File: config.mk
export PLATFORM = ihp-sg13g2
export DESIGN_NAME = warmboot_ctrl
export DESIGN_NICKNAME = d
export VERILOG_FILES = /design/src/rtl/wbc_pkg.sv /design/src/rtl/wbc_prio_arb.sv /design/src/rtl/warmboot_ctrl.sv
export SDC_FILE = /design/constraint.sdc
export NUM_CORES = 1
export LEC_CHECK = 0
export BUFFER_PORTS_ARGS = -buffer_cell sg13g2_buf_4
export CAP_MARGIN = 40
export CORE_MARGIN = 30
export CORE_UTILIZATION = 55
export CTS_CLUSTER_DIAMETER = 60
export CTS_CLUSTER_SIZE = 4
export DETAILED_ROUTE_END_ITERATION = 12
export PLACE_DENSITY = 0.84
export SLEW_MARGIN = 40
export SYNTH_ARGS = -nofsm -noshare
export SYNTH_HDL_FRONTEND = slang
export SYNTH_SLANG_ARGS = --single-unit
File: constraint.sdc
create_clock -name CLK -period 1.8 [get_ports CLK]
set_clock_uncertainty 0.05 [all_clocks]
set_input_delay 0.36 -clock CLK [delete_from_list [all_inputs] [get_ports CLK]]
set_output_delay 0.36 -clock CLK [all_outputs]
set_load 0.01 [all_outputs]
File: src/rtl/wbc_pkg.sv
// Shared types and constants for the warm-boot controller.
// Optional feature macro: WBC_ARM_KEY_EN (arm-key gated grant).
package wbc_pkg;

    localparam logic [1:0] ENC_IDLE  = 2'd0;
    localparam logic [1:0] ENC_COUNT = 2'd1;
    localparam logic [1:0] ENC_SETUP = 2'd2;
    localparam logic [1:0] ENC_FIRE  = 2'd3;

    typedef enum logic [1:0] {
        ST_IDLE  = ENC_IDLE,
        ST_COUNT = ENC_COUNT,
        ST_SETUP = ENC_SETUP,
        ST_FIRE  = ENC_FIRE
    } wbc_state_t;

    localparam logic [7:0] ARM_KEY = 8'hA5;

    // Shift that turns the grace length into a visible LED blink period.
    function automatic int led_shift(input int cw);
        return (cw > 3) ? cw - 3 : 0;
    endfunction

endpackage

File: src/rtl/wbc_prio_arb.sv
// Fixed-priority picker: lowest active index wins.
// Produces a one-hot vector, its index and an any-active flag.
module wbc_prio_arb
    import wbc_pkg::*;
#(
    parameter int N    = 4,
    parameter int IDXW = (N > 1) ? $clog2(N) : 1
) (
    input  logic [N-1:0]    req,
    output logic [N-1:0]    onehot,
    output logic [IDXW-1:0] idx,
    output logic            any
);

    // Scan from the top down so the lowest active bit is kept last.
    always_comb begin
        onehot = '0;
        idx    = '0;
        any    = |req;
        for (int i = N - 1; i >= 0; i--) begin
            if (req[i]) begin
                onehot    = '0;
                onehot[i] = 1'b1;
                idx       = IDXW'(i);
            end
        end
    end

endmodule

File: src/rtl/warmboot_ctrl.sv
// Warm-boot request controller: arbitrate, grace countdown, setup, fire.
// Optional feature macro: WBC_ARM_KEY_EN (grant only with KEY == ARM_KEY).
module warmboot_ctrl
    import wbc_pkg::*;
#(
    parameter int NREQ         = 4,
    parameter int GRACE_CYCLES = 2**22,
    parameter int SETUP_CYCLES = 16
) (
    input  logic              CLK,
    input  logic              RST,
    input  logic [NREQ-1:0]   REQ,
    input  logic [2*NREQ-1:0] SEL,
    input  logic [7:0]        KEY,
    output logic [NREQ-1:0]   GNT,
    output logic              WB_S1,
    output logic              WB_S0,
    output logic              WB_BOOT,
    output logic              BUSY,
    output logic              LED,
    output logic              ERR
);

    localparam int IDXW = (NREQ > 1) ? $clog2(NREQ) : 1;
    localparam int CW   = $clog2(GRACE_CYCLES);
    localparam int SW   = $clog2(SETUP_CYCLES + 1);
    localparam int LB   = led_shift(CW);

    localparam logic [CW-1:0] CNT_LOAD = CW'(GRACE_CYCLES - 1);
    localparam logic [SW-1:0] SET_LOAD = SW'(SETUP_CYCLES - 1);
    localparam logic [CW-1:0] LED_MASK = CW'((1 << LB) - 1);

    wbc_state_t      state;
    logic [CW-1:0]   cnt;
    logic [SW-1:0]   scnt;
    logic [NREQ-1:0] pick_oh;
    logic [IDXW-1:0] pick_idx;
    logic            pick_any;
    logic [1:0]      sel_pick;
    logic            arm_ok;
    logic            led_tick;
    logic            gnt_held;

    wbc_prio_arb #(
        .N    (NREQ),
        .IDXW (IDXW)
    ) u_arb (
        .req    (REQ),
        .onehot (pick_oh),
        .idx    (pick_idx),
        .any    (pick_any)
    );

    assign sel_pick = SEL[{pick_idx, 1'b0} +: 2];
    assign led_tick = ((cnt & LED_MASK) == '0);
    assign gnt_held = |(REQ & GNT);
    assign BUSY     = (state != ST_IDLE);

`ifdef WBC_ARM_KEY_EN
    logic err_q;

    assign arm_ok = (KEY == ARM_KEY);
    assign ERR    = err_q;

    // Sticky flag: a request arrived in IDLE with the wrong arm key.
    always_ff @(posedge CLK or posedge RST) begin
        if (RST) begin
            err_q <= 1'b0;
        end else if (state == ST_IDLE && pick_any && !arm_ok) begin
            err_q <= 1'b1;
        end
    end
`else
    logic unused_key;

    assign unused_key = ^KEY;
    assign arm_ok     = 1'b1;
    assign ERR        = 1'b0;
`endif

    // Main FSM with registered grant, image select, boot strobe and LED.
    always_ff @(posedge CLK or posedge RST) begin
        if (RST) begin
            state   <= ST_IDLE;
            GNT     <= '0;
            WB_S1   <= 1'b0;
            WB_S0   <= 1'b0;
            WB_BOOT <= 1'b0;
            LED     <= 1'b0;
            cnt     <= '0;
            scnt    <= '0;
        end else begin
            unique case (state)
                ST_IDLE: begin
                    if (pick_any && arm_ok) begin
                        state <= ST_COUNT;
                        GNT   <= pick_oh;
                        WB_S1 <= sel_pick[1];
                        WB_S0 <= sel_pick[0];
                        cnt   <= CNT_LOAD;
                        LED   <= 1'b0;
                    end
                end
                ST_COUNT: begin
                    if (!gnt_held) begin
                        state <= ST_IDLE;
                        GNT   <= '0;
                        WB_S1 <= 1'b0;
                        WB_S0 <= 1'b0;
                        cnt   <= '0;
                        LED   <= 1'b0;
                    end else if (cnt == '0) begin
                        state <= ST_SETUP;
                        scnt  <= SET_LOAD;
                        LED   <= 1'b1;
                    end else begin
                        cnt <= cnt - 1'b1;
                        if (led_tick) begin
                            LED <= ~LED;
                        end
                    end
                end
                ST_SETUP: begin
                    if (scnt == '0) begin
                        state   <= ST_FIRE;
                        WB_BOOT <= 1'b1;
                    end else begin
                        scnt <= scnt - 1'b1;
                    end
                end
                ST_FIRE: begin
                    WB_BOOT <= 1'b1;
                    LED     <= 1'b1;
                end
                default: begin
                    state <= ST_IDLE;
                end
            endcase
        end
    end

endmodule

* Yosys cells after proc, flatten, opt, wreduce, memory -nomap -nowiden *
Index checks and enable logic that the tools add are counted.

storage, ports and cells
  flip-flop bits (word level) = 37
  word-level logic and storage cells = 79
  output and inout port bits = 10
  input port bits = 22

operators by class
  multiplexer cells = 36
  bitwise gates (word level) = 2
  add/sub/neg operators = 2
  reduce and logical (&&, ||, !) cells = 18
  shift operators = 1
  eq/ne operators = 12

operators by type and width
  kind                                                count
  2-to-1 mux 22 bit                                   3
  zero test 22 bit                                    2
  one-hot mux 22 bit (2 select lines)                 1
  2-to-1 mux 4 bit                                    6
  subtractor 22 x 1 -> 22 bit, second input constant  1
  2-to-1 mux 2 bit                                    8
  2-to-1 mux 5 bit                                    3
  inequality test 2 bit, second input constant        6
  one-hot mux 5 bit (2 select lines)                  1
  AND reduction 3 bit                                 3
  2-to-1 mux 1 bit                                    8
  one-hot mux 4 bit (2 select lines)                  1
  AND reduction 4 bit                                 2
  nonzero test 2 bit                                  4
  OR reduction 4 bit                                  2
  indexed part select 8 x 4 -> 2 bit                  1
  inequality test 3 bit, second input constant        2
  one-hot mux 1 bit (2 select lines)                  3
  one-hot mux 2 bit (3 select lines)                  1
  nonzero test 3 bit                                  2
  zero test 5 bit                                     1
  subtractor 5 x 1 -> 5 bit, second input constant    1
  AND 4 bit                                           1
  equality test 2 bit, second input constant          2
  6 further kinds                                     6

* Longest topological paths before layout *
Gate-level depths: netlist (run 1).

  depth after elaboration = 7
  mapped depth = 9

* Modules after synthesis *
A second synthesis (run 1) with hierarchy kept.

second synthesis, totals
  cell total of the unflattened synthesis = 253
  area, all modules = 3936.4 µm²

modules (own cells, without submodules)
  module         times used  area an instance (µm²)  cells each
  warmboot_ctrl  1           3833.0                  241
  wbc_prio_arb   1           103.4                   12

* Worst setup path before layout (run 1) *
OpenSTA, ideal clock, no wires.

  kind = in2reg
  start point = input port REQ[3]
  end point = register cnt[1]
  path buffers = 2
  data arrival time = 1.220 ns
  stages on the path = 7
  data required time = 1.633 ns
  library setup time = 0.117 ns
  slack = 0.413 ns
  cells stage by stage = a22oi_1 > nand2_1 > and2_1 > buf_1 > buf_1 > a221oi_1 > a21o_1

between the ends
  word-level cells in the longest chain between the ends = 4
  elaborated cells between the ends (all ways) = 8

ends and longest elaborated chain
  element                                                                                      line                  text
  start, declared                                                                              warmboot_ctrl.sv:12   input logic [NREQ-1:0] REQ,
  AND 4 bit                                                                                    warmboot_ctrl.sv:56   assign gnt_held = |(REQ & GNT);
  OR reduction 4 bit                                                                           warmboot_ctrl.sv:56
  inequality test 3 bit (no source line) or 2-to-1 mux 22 bit (tied branches)                  n/a
  AND reduction 3 bit (no source line) or one-hot mux 22 bit (2 select lines) (tied branches)  n/a
  end signal, assigned                                                                         warmboot_ctrl.sv:117  cnt <= cnt - 1'b1;
  end, declared                                                                                warmboot_ctrl.sv:34   logic [CW-1:0] cnt;

Parallel ways exist; a longest one is shown, timed or not.
A chain may end at the register's enable or synchronous reset.

* Worst setup path in the final report (run 1) *
  start point = register cnt[7]
  end point = register cnt[2]

between the ends
  word-level cells in the longest chain between the ends = 3

ends and longest elaborated chain
  element                                 line                  text
  zero test 22 bit                        warmboot_ctrl.sv:112  end else if (cnt == '0) begin
  inequality test 3 bit (no source line)  n/a
  AND reduction 3 bit (no source line)    n/a

No other way between the ends.

==> results of run 1 <==
==> routing by layer <==
layer / vias to the layer above / GRT usage / routed length, microns
Metal5: - / 0 / 0
Metal4: 0 / 0 / 286
Metal3: 58 / 0.09265 / 4003
Metal2: 1034 / 0.1258 / 4134
Metal1: 1125 / - / -
==> critical path, cell delays in order (launching register included) <==
cell and delay (ns):
sg13g2_dfrbpq_1 0.22, sg13g2_or4_1 0.31, sg13g2_nor2_2 0.13, sg13g2_and4_1 0.26
sg13g2_buf_1 0.18, sg13g2_a221oi_1 0.13, sg13g2_a21o_1 0.13
==> cells by family after synthesis <==
group / after synthesis
simple gates: 97
mux: 1
compound gates: 108
buf+inv: 33
other cells: 1
flops: 37
==> cells in the final DEF (no fill, tap or decap) <==
| cell | Yosys | routed |
|---|---|---|
| sg13g2_nand4_1 | 3 | 3 |
| sg13g2_buf_1 | 14 | 27 |
| sg13g2_a221oi_1 | 13 | 13 |
| sg13g2_tielo | 1 | 1 |
| sg13g2_mux2_1 | 1 | 1 |
| sg13g2_nor4_1 | 4 | 4 |
| sg13g2_nor2b_1 | 4 | 4 |
| sg13g2_and4_1 | 1 | 1 |
| sg13g2_nor4_2 | 3 | 3 |
| sg13g2_o21ai_1 | 36 | 36 |
| sg13g2_or4_1 | 3 | 3 |
| sg13g2_and3_1 | 2 | 2 |
| sg13g2_or3_1 | 3 | 3 |
| sg13g2_dfrbpq_1 | 37 | 37 |
| sg13g2_nand3b_1 | 2 | 2 |
| sg13g2_a21oi_1 | 21 | 21 |
| sg13g2_nor2_2 | 1 | 1 |
| sg13g2_or2_1 | 6 | 6 |
| sg13g2_and2_1 | 6 | 6 |
| sg13g2_a21oi_2 | 1 | 1 |
| sg13g2_nor2_1 | 20 | 20 |
| sg13g2_a22oi_1 | 10 | 10 |
| sg13g2_nor3_2 | 1 | 1 |
| sg13g2_buf_4 | 1 | 31 |
| sg13g2_buf_2 | 4 | 1 |
| sg13g2_inv_1 | 14 | 17 |
| sg13g2_nand2_1 | 19 | 19 |
| sg13g2_nand3_1 | 5 | 5 |
| sg13g2_a21o_1 | 27 | 27 |
| sg13g2_nand2b_1 | 2 | 2 |
| sg13g2_nor3_1 | 12 | 12 |
==> synthesized netlist by cell type (5+ instances only) <==
cell type and instances:
sg13g2_a22oi_1 10, sg13g2_buf_1 14, sg13g2_inv_1 14, sg13g2_a21oi_1 21
sg13g2_and2_1 6, sg13g2_nand2_1 19, sg13g2_dfrbpq_1 37, sg13g2_a221oi_1 13
sg13g2_nand3_1 5, sg13g2_or2_1 6, sg13g2_o21ai_1 36, sg13g2_nor3_1 12
sg13g2_a21o_1 27, sg13g2_nor2_1 20
==> where the power goes <==
part	switching, uW	internal, uW
logic	459	382
registers	204	1520
clock network	196	188
total	859	2090
==> worst max-delay path by stage <==
stage,slack [ns],end,start
floorplan,0.41,cnt[1],REQ[3]
global placement,0.26,cnt[6],REQ[0]
detailed placement,0.24,cnt[1],REQ[0]
CTS,0.29,scnt[1],cnt[7]
global route,0.17,scnt[1],cnt[7]
finish,0.29,cnt[2],cnt[7]
==> state kept, by name (all words and copies together), names as in the netlist <==
register and count:
scnt 5, state 2, WB_BOOT 1, LED 1
cnt 22, WB_S1 1, WB_S0 1, GNT 4
==> cell type report <==
cell class                 instances  area (sq um)  share of cell area
inverter                          14         76.20             0.01630
multi-input combinational        206          2107              0.4507
clock inverter                     3         16.33            0.003494
timing repair buffer              50         524.4              0.1122
tie                                1         7.258            0.001553
sequential                        37          1813              0.3878
clock buffer                       9         130.6             0.02795
==> through the flow <==
step	area, sq um	util	power [uW]	hold WS (ns)
global route	4674	0.6505	3092	0.2569
global placement	4527	0.6301	2531	0.2293
finish	4674	0.6505	2947	0.2409
floorplan	4155	-	2276	0.2133
CTS	4674	0.6505	2946	0.2459
detailed placement	4527	0.6301	2563	0.2335
==> out/qor.yml, run 1 <==
synthToLayoutAreaGrowth_pct: 12.49
syn-mean-instance-area_sq_um: 15.00
cp.arrival_ns: 1.58
grt_antenna_before_repair: 0
regToRegSetupSlack_ns: 0.29
grt_pass1_wl_microns: 13330
outcome: "complete, no violations"
final_period_minus_worst_setup_slack_ns: 1.511
synth_area_leaders: "sg13g2_dfrbpq_1 (44%), sg13g2_a21o_1 (8.3%), sg13g2_o21ai_1 (7.9%), sg13g2_a21oi_1 (4.6%), sg13g2_a221oi_1 (4.5%)"
cts-htree-levels: 3
maxSlewViolCount: 0
first_global_vias: 2156
clock.fmax_mhz: 662.0
number_of_instances_in_the_synthesized_netlist: 277
pins_over_their_fanout_limit: 0
holdCritPathClass: "flop to flop"
yosys_warnings: 1
rr_startpoint: "cnt[7]"
numPlacedInstances: 308
synth_compound_area_frac: 0.2820
floorplan.rows: 22
cp-start-kind: "flop"
die_h_microns: 146.9
port_buffers: 22
syn-cell-area_sq_mm: 0.004155
grt_start_max_net_pins: 9
yosys.area.top_type_share: 0.4363
cts-hold-fix-buffers: 0
wl_per_cell_microns: 26.33
number_of_buffers_inserted_during_clock_tree_synthesis: 9
clkSinkCount: 37
worst_pin_slew_ns: 0.3254
synth_comb_area_leader: "compound AO/OA/AOI/OAI gates"
wirelength_microns: 8425
hold_path_end: "scnt[4]"
rsz_0062_raised_after_global_routing: "no"
design.core.area_sq_mm: 0.007185
final-instance-count-excl-fill: 320
r2r.worst_path.cells: 6
start_util: 0.5783
tap_cell_count: 0
worst_setup_path_end_kind: "flop"
drtPass1Iterations: 4
postCtsSetupRepairBufs: 0
tritoncts: "built"
final_min_period_over_clock_period: 0.8392
synth_simple_gate_area_share: 0.2205
final_hold_viol_count: 0
globalplace.congestion: 0.5417
yosys.area.top_type: "sg13g2_dfrbpq_1"
synth_xor_area_frac: 0
cts-root-buf: "sg13g2_buf_4"
clk_pin_slew_ns: 0.04
design.die.area_sq_mm: 0.02158
gr-total-overflow: 0
drc: 0
timing.critical_path.required_ns: 1.87
cts-resized-gates: 0
finalWorstSetupSlack_ns: 0.2894
post_route_cells_drive_above_1_share: 0.1188
io-pin-count: 32
yosys_register_bits: 37
post_drt_antenna_nets: 0
setup-violations-final: 0
vdd_drop_max_mv: 5.336
antenna_cells_inserted: 0
synth_flop_cell: "sg13g2_dfrbpq_1"
vias: 2217
synth_mux_area_frac: 0.004367
critical_path.reg2reg.endpoint: "cnt[2]"
synth-seq-area-share: 0.4363
critical_path_class: "flop to flop"
worstSkewPairLatency_ns: 0.23
crit_path_max_fanout: 8
max_cap_violations: 0
setup_tns_ns: 0
leakage_uw: 0.1759
dp_hpwl_microns: 6444
initialDrtViolationCount: 200
dieWidth_microns: 146.9
power.density_cell_area_mw_per_mm2: 630.5
finalNetCount: 341
cts.path.max_buffers: 2
synthDistinctLibCells: 31
routed_via_density: 6.928
hold-path-cell-count: 1
fillerInstances: 386
hold_path_startpoint: "scnt[4]"
pre_cts_slack_ns: 0.2384
max-slew-margin-rel: 0.8702
synthesis.nets: 299
groute.usage.overall: 0.05374
Power figures use the tool's default switching activity.
==> run 2, diff against run 1 <==
- CORE_UTILIZATION: 55 -> 53
- clock period: 1.8 -> 1.36 ns (I/O delays scaled with it)
==> run 2 against run 1 <==
Clock-buffer cell count stayed put. Sequential cell count unchanged. First-iteration DRC count decreased by 2.0%. Critical path depth is 1 higher. Maximum frequency increased by 12%. Sequential power rose by 27%. Sequential share of layout area is 3.4 points lower. Combinational power is 68% higher. Non-clock buffer count increased by 50. Register-to-register slack worse by 0.27 ns. Power is 39% higher. Largest cell class unchanged. Largest power group unchanged.
==> out/qor.yml, run 2 (synthesis gave the netlist of run 1 again) <==
outcome: "complete, no violations"
maxSlewViolCount: 0  # unchanged
cts-htree-levels: 3  # unchanged
worstSkewPairLatency_ns: 0.23  # about the same
clock.fmax_mhz: 744.1  # +12%
drc: 0  # unchanged
die_h_microns: 148.5  # +1.1%
setup-violations-final: 0  # unchanged
rsz_0062_raised_after_global_routing: "yes"
regToRegSetupSlack_ns: 0.02  # -0.27 ns
number_of_buffers_inserted_during_clock_tree_synthesis: 9  # unchanged
leakage_uw: 0.1909  # +8.5%
drtPass1Iterations: 4  # unchanged
max-slew-margin-rel: 0.8827  # +0.01247
max_reg_flops: 22  # unchanged
timing.critical_path.slowest_cell_delay_ns: 0.20  # -0.11 ns
top_regs: "cnt x22, scnt x5, GNT x4"
timing.critical_path.required_ns: 1.42  # -0.45 ns
max_cap_violations: 0  # unchanged
groute.usage.overall: 0.05462  # +0.0008754
dp_hpwl_microns: 6758  # +4.9%
cts-hold-fix-buffers: 0  # unchanged
startpoint: "cnt[1]"
io-pin-count: 32  # unchanged
ordered_list_of_cells_on_the_worst_path: "nor4_2 -> and2_2 -> buf_1 -> nand4_1 -> buf_2 -> o21ai_1 -> a21o_1"
mostFrequentLayoutCell: "sg13g2_buf_1"
grt_pass1_wl_microns: 13890  # +4.2%
synthToLayoutAreaGrowth_pct: 23.45
cp-start-kind: "flop"
tap_cell_count: 0  # unchanged
cp.arrival_ns: 1.40  # -0.18 ns
max_flop_register: "cnt"
pre_cts_slack_ns: -0.03498  # -0.2734 ns
hold_path_startpoint: "REQ[0]"
finalWorstSetupSlack_ns: 0.01602  # -0.2734 ns
placed_area_sq_mm: 0.004903  # +8.3%
design.core.area_sq_mm: 0.007637  # +6.3%
path_delay_family: "simple AND/OR/NAND/NOR gates"
crit_path_max_fanout: 5  # -3
vias: 2406  # +8.5%
pins_over_their_fanout_limit: 0  # unchanged
antenna_cells_inserted: 0  # unchanged
initialDrtViolationCount: 196  # -2.0%
dieWidth_microns: 148.5  # +1.1%
wirelength_microns: 8836  # +4.9%
worst_setup_path_end_kind: "flop"
port_buffers: 22  # unchanged
gr-total-overflow: 0  # unchanged
cts-root-buf: "sg13g2_buf_4"
final_period_minus_worst_setup_slack_ns: 1.344  # -0.1666 ns
clk_pin_slew_ns: 0.04  # about the same
design.die.area_sq_mm: 0.02206  # +2.2%
holdCritPathClass: "input port to flop"
critical_path_class: "flop to flop"
final_min_period_over_clock_period: 0.9882  # +0.1490
crit_path_top_delay_cell: "sg13g2_nor4_2"
globalplace.congestion: 0.5465  # +0.89%
worst_pin_slew_ns: 0.2942  # -0.03127 ns
start_util: 0.5441  # -0.03421
vdd_drop_max_mv: 4.982  # -6.6%
floorplan.rows: 23  # +4.5%
power.density_cell_area_mw_per_mm2: 798.8  # +27%
routed_via_density: 6.503  # -6.1%
grt_antenna_before_repair: 0  # unchanged
post_drt_antenna_nets: 0  # unchanged
critical_path.n_buffers_inverters: 2  # +1
rr_startpoint: "cnt[1]"
clkSinkCount: 37  # unchanged
cts.path.max_buffers: 2  # unchanged
first_global_vias: 2362  # +9.6%
final_hold_viol_count: 0  # unchanged
design_area_sq_mm: 0.005129  # +9.7%
finalNetCount: 391  # +15%
wl_per_cell_microns: 23.88  # -9.3%
tritoncts: "built"
layout.cells.most_common_list: "sg13g2_buf_1 (61), sg13g2_dfrbpq_1 (36), sg13g2_o21ai_1 (36)"
grt_start_max_net_pins: 9  # unchanged
post_route_cells_drive_above_1_share: 0.1622  # +0.04341
-- run 2: cell count changes in the layout (fill, tap and decap cells not counted), sizes merged --
cell	previous run	this run
buf	59	109
-- run 2: area by class of cell --
class,instances,area [sq um]
clock buffer,9,130.6
clock inverter,3,16.33
fill,366,2508
inverter,14,76.20
multi-input combinational,206,2128
sequential,37,1814
tie,1,7.258
timing repair buffer,100,956.2
-- run 2: per-layer routing --
layer	GRT usage	routed length [microns]
Metal2	0.1300	4306
Metal3	0.09237	4121
Metal4	0	408
Metal5	0	0
-- run 2: final timing paths --
kind                            to  depth (start not counted)
setup / recovery            cnt[1]                          7
hold / removal              GNT[0]                          3
setup reg to reg            cnt[1]                          7
hold reg to reg            scnt[4]                          1
max in group asynchronous  cnt[13]                          3
min in group asynchronous      LED                          2
-- run 2: tightest hold or removal path, cell delays in order --
cell and delay (ns):
sg13g2_buf_4 0.07, sg13g2_a22oi_1 0.07, sg13g2_inv_1 0.03
-- run 2: what timing repair did --
item | in CTS | in global routing
pin swaps | 0 | 12
resized for setup | 2 | 9
setup buffers | 0 | 5
setup endpoints to repair | 7 | 15
-- run 2: through the flow --
stage	total power (uW)	utilization	hold WS, ns	setup TNS (ns)	instances
3_5_place_dp	3569	0.6420	0.2328	-0.1429	353
3_3_place_gp	3522	0.6420	0.2247	0	353
6_report	4097	0.6717	0.2046	0	370
4_1_cts	4076	0.6617	0.1914	0	365
2_1_floorplan	3013	-	0.2133	0	277
5_1_grt	4311	0.6717	0.1902	-0.1554	370
-- run 2: report_power, final --
part           total (uW)  switching (uW)  internal [uW]
clock network         504             255            249
registers            2180             170           2010
logic                1410             769            643
total                4100            1190           2900
==> run 3, diff against run 2 <==
- GPL_TIMING_DRIVEN: unset -> 0
==> run 3 against run 2 <==
The run now ends with setup timing unresolved. Clock-buffer cell count stayed put. Worst hold slack got worse by 0.00098 ns. Register-to-register slack worse by 0.18 ns. Critical path depth grew 1. Setup slack got worse by 0.18 ns. Maximum frequency decreased by 12%. Utilization grew 2.6 points. Non-clock buffer count is 12 lower. Largest cell class unchanged.
==> out/qor.yml, run 3 (synthesis gave the netlist of run 1 again) <==
outcome: "finished, violations left"
failing_checks: "setup timing"
cts-root-buf: "sg13g2_buf_4"
final_min_period_over_clock_period: 1.119  # +0.1305
grt_antenna_before_repair: 0  # unchanged
placed_area_sq_mm: 0.004612  # -5.9%
clkSinkCount: 37  # unchanged
number_of_buffers_inserted_during_clock_tree_synthesis: 9  # unchanged
die_h_microns: 148.5  # unchanged
vias: 2523  # +4.9%
max_reg_flops: 22  # unchanged
post_route_cells_drive_above_1_share: 0.2430  # +0.08085
layout.cells.most_common_list: "sg13g2_buf_1 (39), sg13g2_o21ai_1 (36), sg13g2_buf_4 (36)"
routed_via_density: 7.047  # +8.4%
power.combinational.fraction: 0.343  # -0.002
floorplan.rows: 23  # unchanged
pre_cts_slack_ns: -0.4635  # -0.4286 ns
top_regs: "cnt x22, scnt x5, GNT x4"
port_buffers: 22  # unchanged
synthToLayoutAreaGrowth_pct: 28.30
holdCritPathClass: "input port to flop"
net_switching_power_uw: 1302  # +9.0%
io-pin-count: 32  # unchanged
rsz_0062_raised_after_global_routing: "yes"
final_hold_viol_count: 0  # unchanged
drtPass1Iterations: 4  # unchanged
initialDrtViolationCount: 251  # +28%
wl_per_cell_microns: 29.14  # +22%
start_util: 0.5441  # unchanged
crit_path_max_fanout: 5  # unchanged
clk_pin_slew_ns: 0.05  # about the same
wirelength_microns: 10430  # +18%
tap_cell_count: 0  # unchanged
worst_hold_slack_ns: 0.2036  # -0.0009820 ns
power_report.internal_total_uw: 2962  # +2.1%
worst_pin_slew_ns: 0.3413  # +0.04709 ns
sw_frac_of_total: 0.3053  # +0.01373
worst_setup_path_end_kind: "flop"
max_flop_register: "cnt"
grt_pass1_wl_microns: 15700  # +13%
groute.usage.overall: 0.06298  # +0.008365
grt_start_max_net_pins: 9  # unchanged
dieWidth_microns: 148.5  # unchanged
critical_path_class: "flop to flop"
max-slew-margin-rel: 0.8639  # -0.01878
timing.critical_path.required_ns: 1.43  # about the same
drc: 0  # unchanged
design.die.area_sq_mm: 0.02206  # unchanged
worstSkewPairLatency_ns: 0.23  # about the same
finalNetCount: 379  # -3.1%
pins_over_their_fanout_limit: 0  # unchanged
cp.arrival_ns: 1.59  # +0.19 ns
design_area_sq_mm: 0.005331  # +3.9%
final_period_minus_worst_setup_slack_ns: 1.521  # +0.1774 ns
cts.path.max_buffers: 2  # unchanged
maxSlewViolCount: 0  # unchanged
finalWorstSetupSlack_ns: -0.1614  # -0.1774 ns
globalplace.congestion: 0.5448  # -0.31%
mostFrequentLayoutCell: "sg13g2_buf_1"
total_power_uw: 4264  # +4.1%
design.core.area_sq_mm: 0.007637  # unchanged
setup-violations-final: 19  # +19
cts-htree-levels: 3  # unchanged
vdd_drop_max_mv: 7.367  # +48%
max_cap_violations: 0  # unchanged
pwr-share-clk: 0.119  # -0.004
clock.fmax_mhz: 657.3  # -12%
cp-start-kind: "flop"
tritoncts: "built"
first_global_vias: 2397  # +1.5%
dp_hpwl_microns: 7115  # +5.3%
seq_power_share: 0.538  # +0.006
leakage_uw: 0.1832  # -4.0%
antenna_cells_inserted: 0  # unchanged
power.density_cell_area_mw_per_mm2: 799.9  # +0.14%
post_drt_antenna_nets: 0  # unchanged
gr-total-overflow: 0  # unchanged
## run 3: routing by layer
metal	GRT usage	routed length, microns
Metal3	0.1033	4603
Metal4	0.0006173	711
Metal2	0.1535	5093
Metal5	0	24
## run 3: repair_timing
| action | in CTS | in global routing |
|---|---|---|
| hold buffers | 0 | 0 |
| gates resized for setup | 50 | 14 |
| setup buffers | 27 | 7 |
| pin swaps | 17 | 22 |
| setup endpoints to repair | 36 | 35 |
## run 3: power by group through the flow
stage               registers, uW  logic [uW]  clock network (uW)
floorplan                    2220         796                   0
global placement             2270        1080                   0
detailed placement           2280        1180                   0
CTS                          2280        1360                 517
global route                 2320        1570                 558
finish                       2290        1460                 508
## run 3: through the flow
| stage | std cells | TNS, ns | util |
|---|---|---|---|
| after CTS | 352 | -0.05246 | 0.6821 |
| after global routing | 358 | -1.939 | 0.6980 |
| after floorplan | 277 | 0 | - |
| after detailed placement | 318 | -12.58 | 0.6039 |
| final | 358 | -0.9521 | 0.6980 |
| after global placement | 299 | -9.705 | 0.5859 |
## run 3: critical path, cell delays in order, from the launching register on
cell             delay [ns]
sg13g2_dfrbpq_2        0.19
sg13g2_or4_1           0.22
sg13g2_buf_8           0.09
sg13g2_nor2_2          0.06
sg13g2_buf_2           0.09
sg13g2_nand4_1         0.21
sg13g2_buf_2           0.16
sg13g2_o21ai_1         0.16
sg13g2_a21o_1          0.16
## run 3: cell type report
class / count / area (sq um)
multi-input cells: 206 / 2172
clock buffers: 9 / 130.6
inverters: 14 / 78.02
fillers: 369 / 2306
plain buffers: 13 / 152.4
repair buffers: 75 / 947.1
tie cells: 1 / 7.258
flip-flops and latches: 37 / 1827
clock inverters: 3 / 16.33
## run 3: path summary, 6_finish.rpt
path / startpoint / end / slack, ns / cells past startpoint
setup reg to reg: cnt[7] / cnt[7] / -0.16 / 8
min in group asynchronous: RST / cnt[6] / 0.35 / 3
setup / recovery: cnt[7] / cnt[7] / -0.16 / 8
hold / removal: REQ[0] / GNT[0] / 0.20 / 3
hold reg to reg: cnt[13] / cnt[13] / 0.25 / 2
max in group asynchronous: RST / cnt[20] / 0.29 / 5
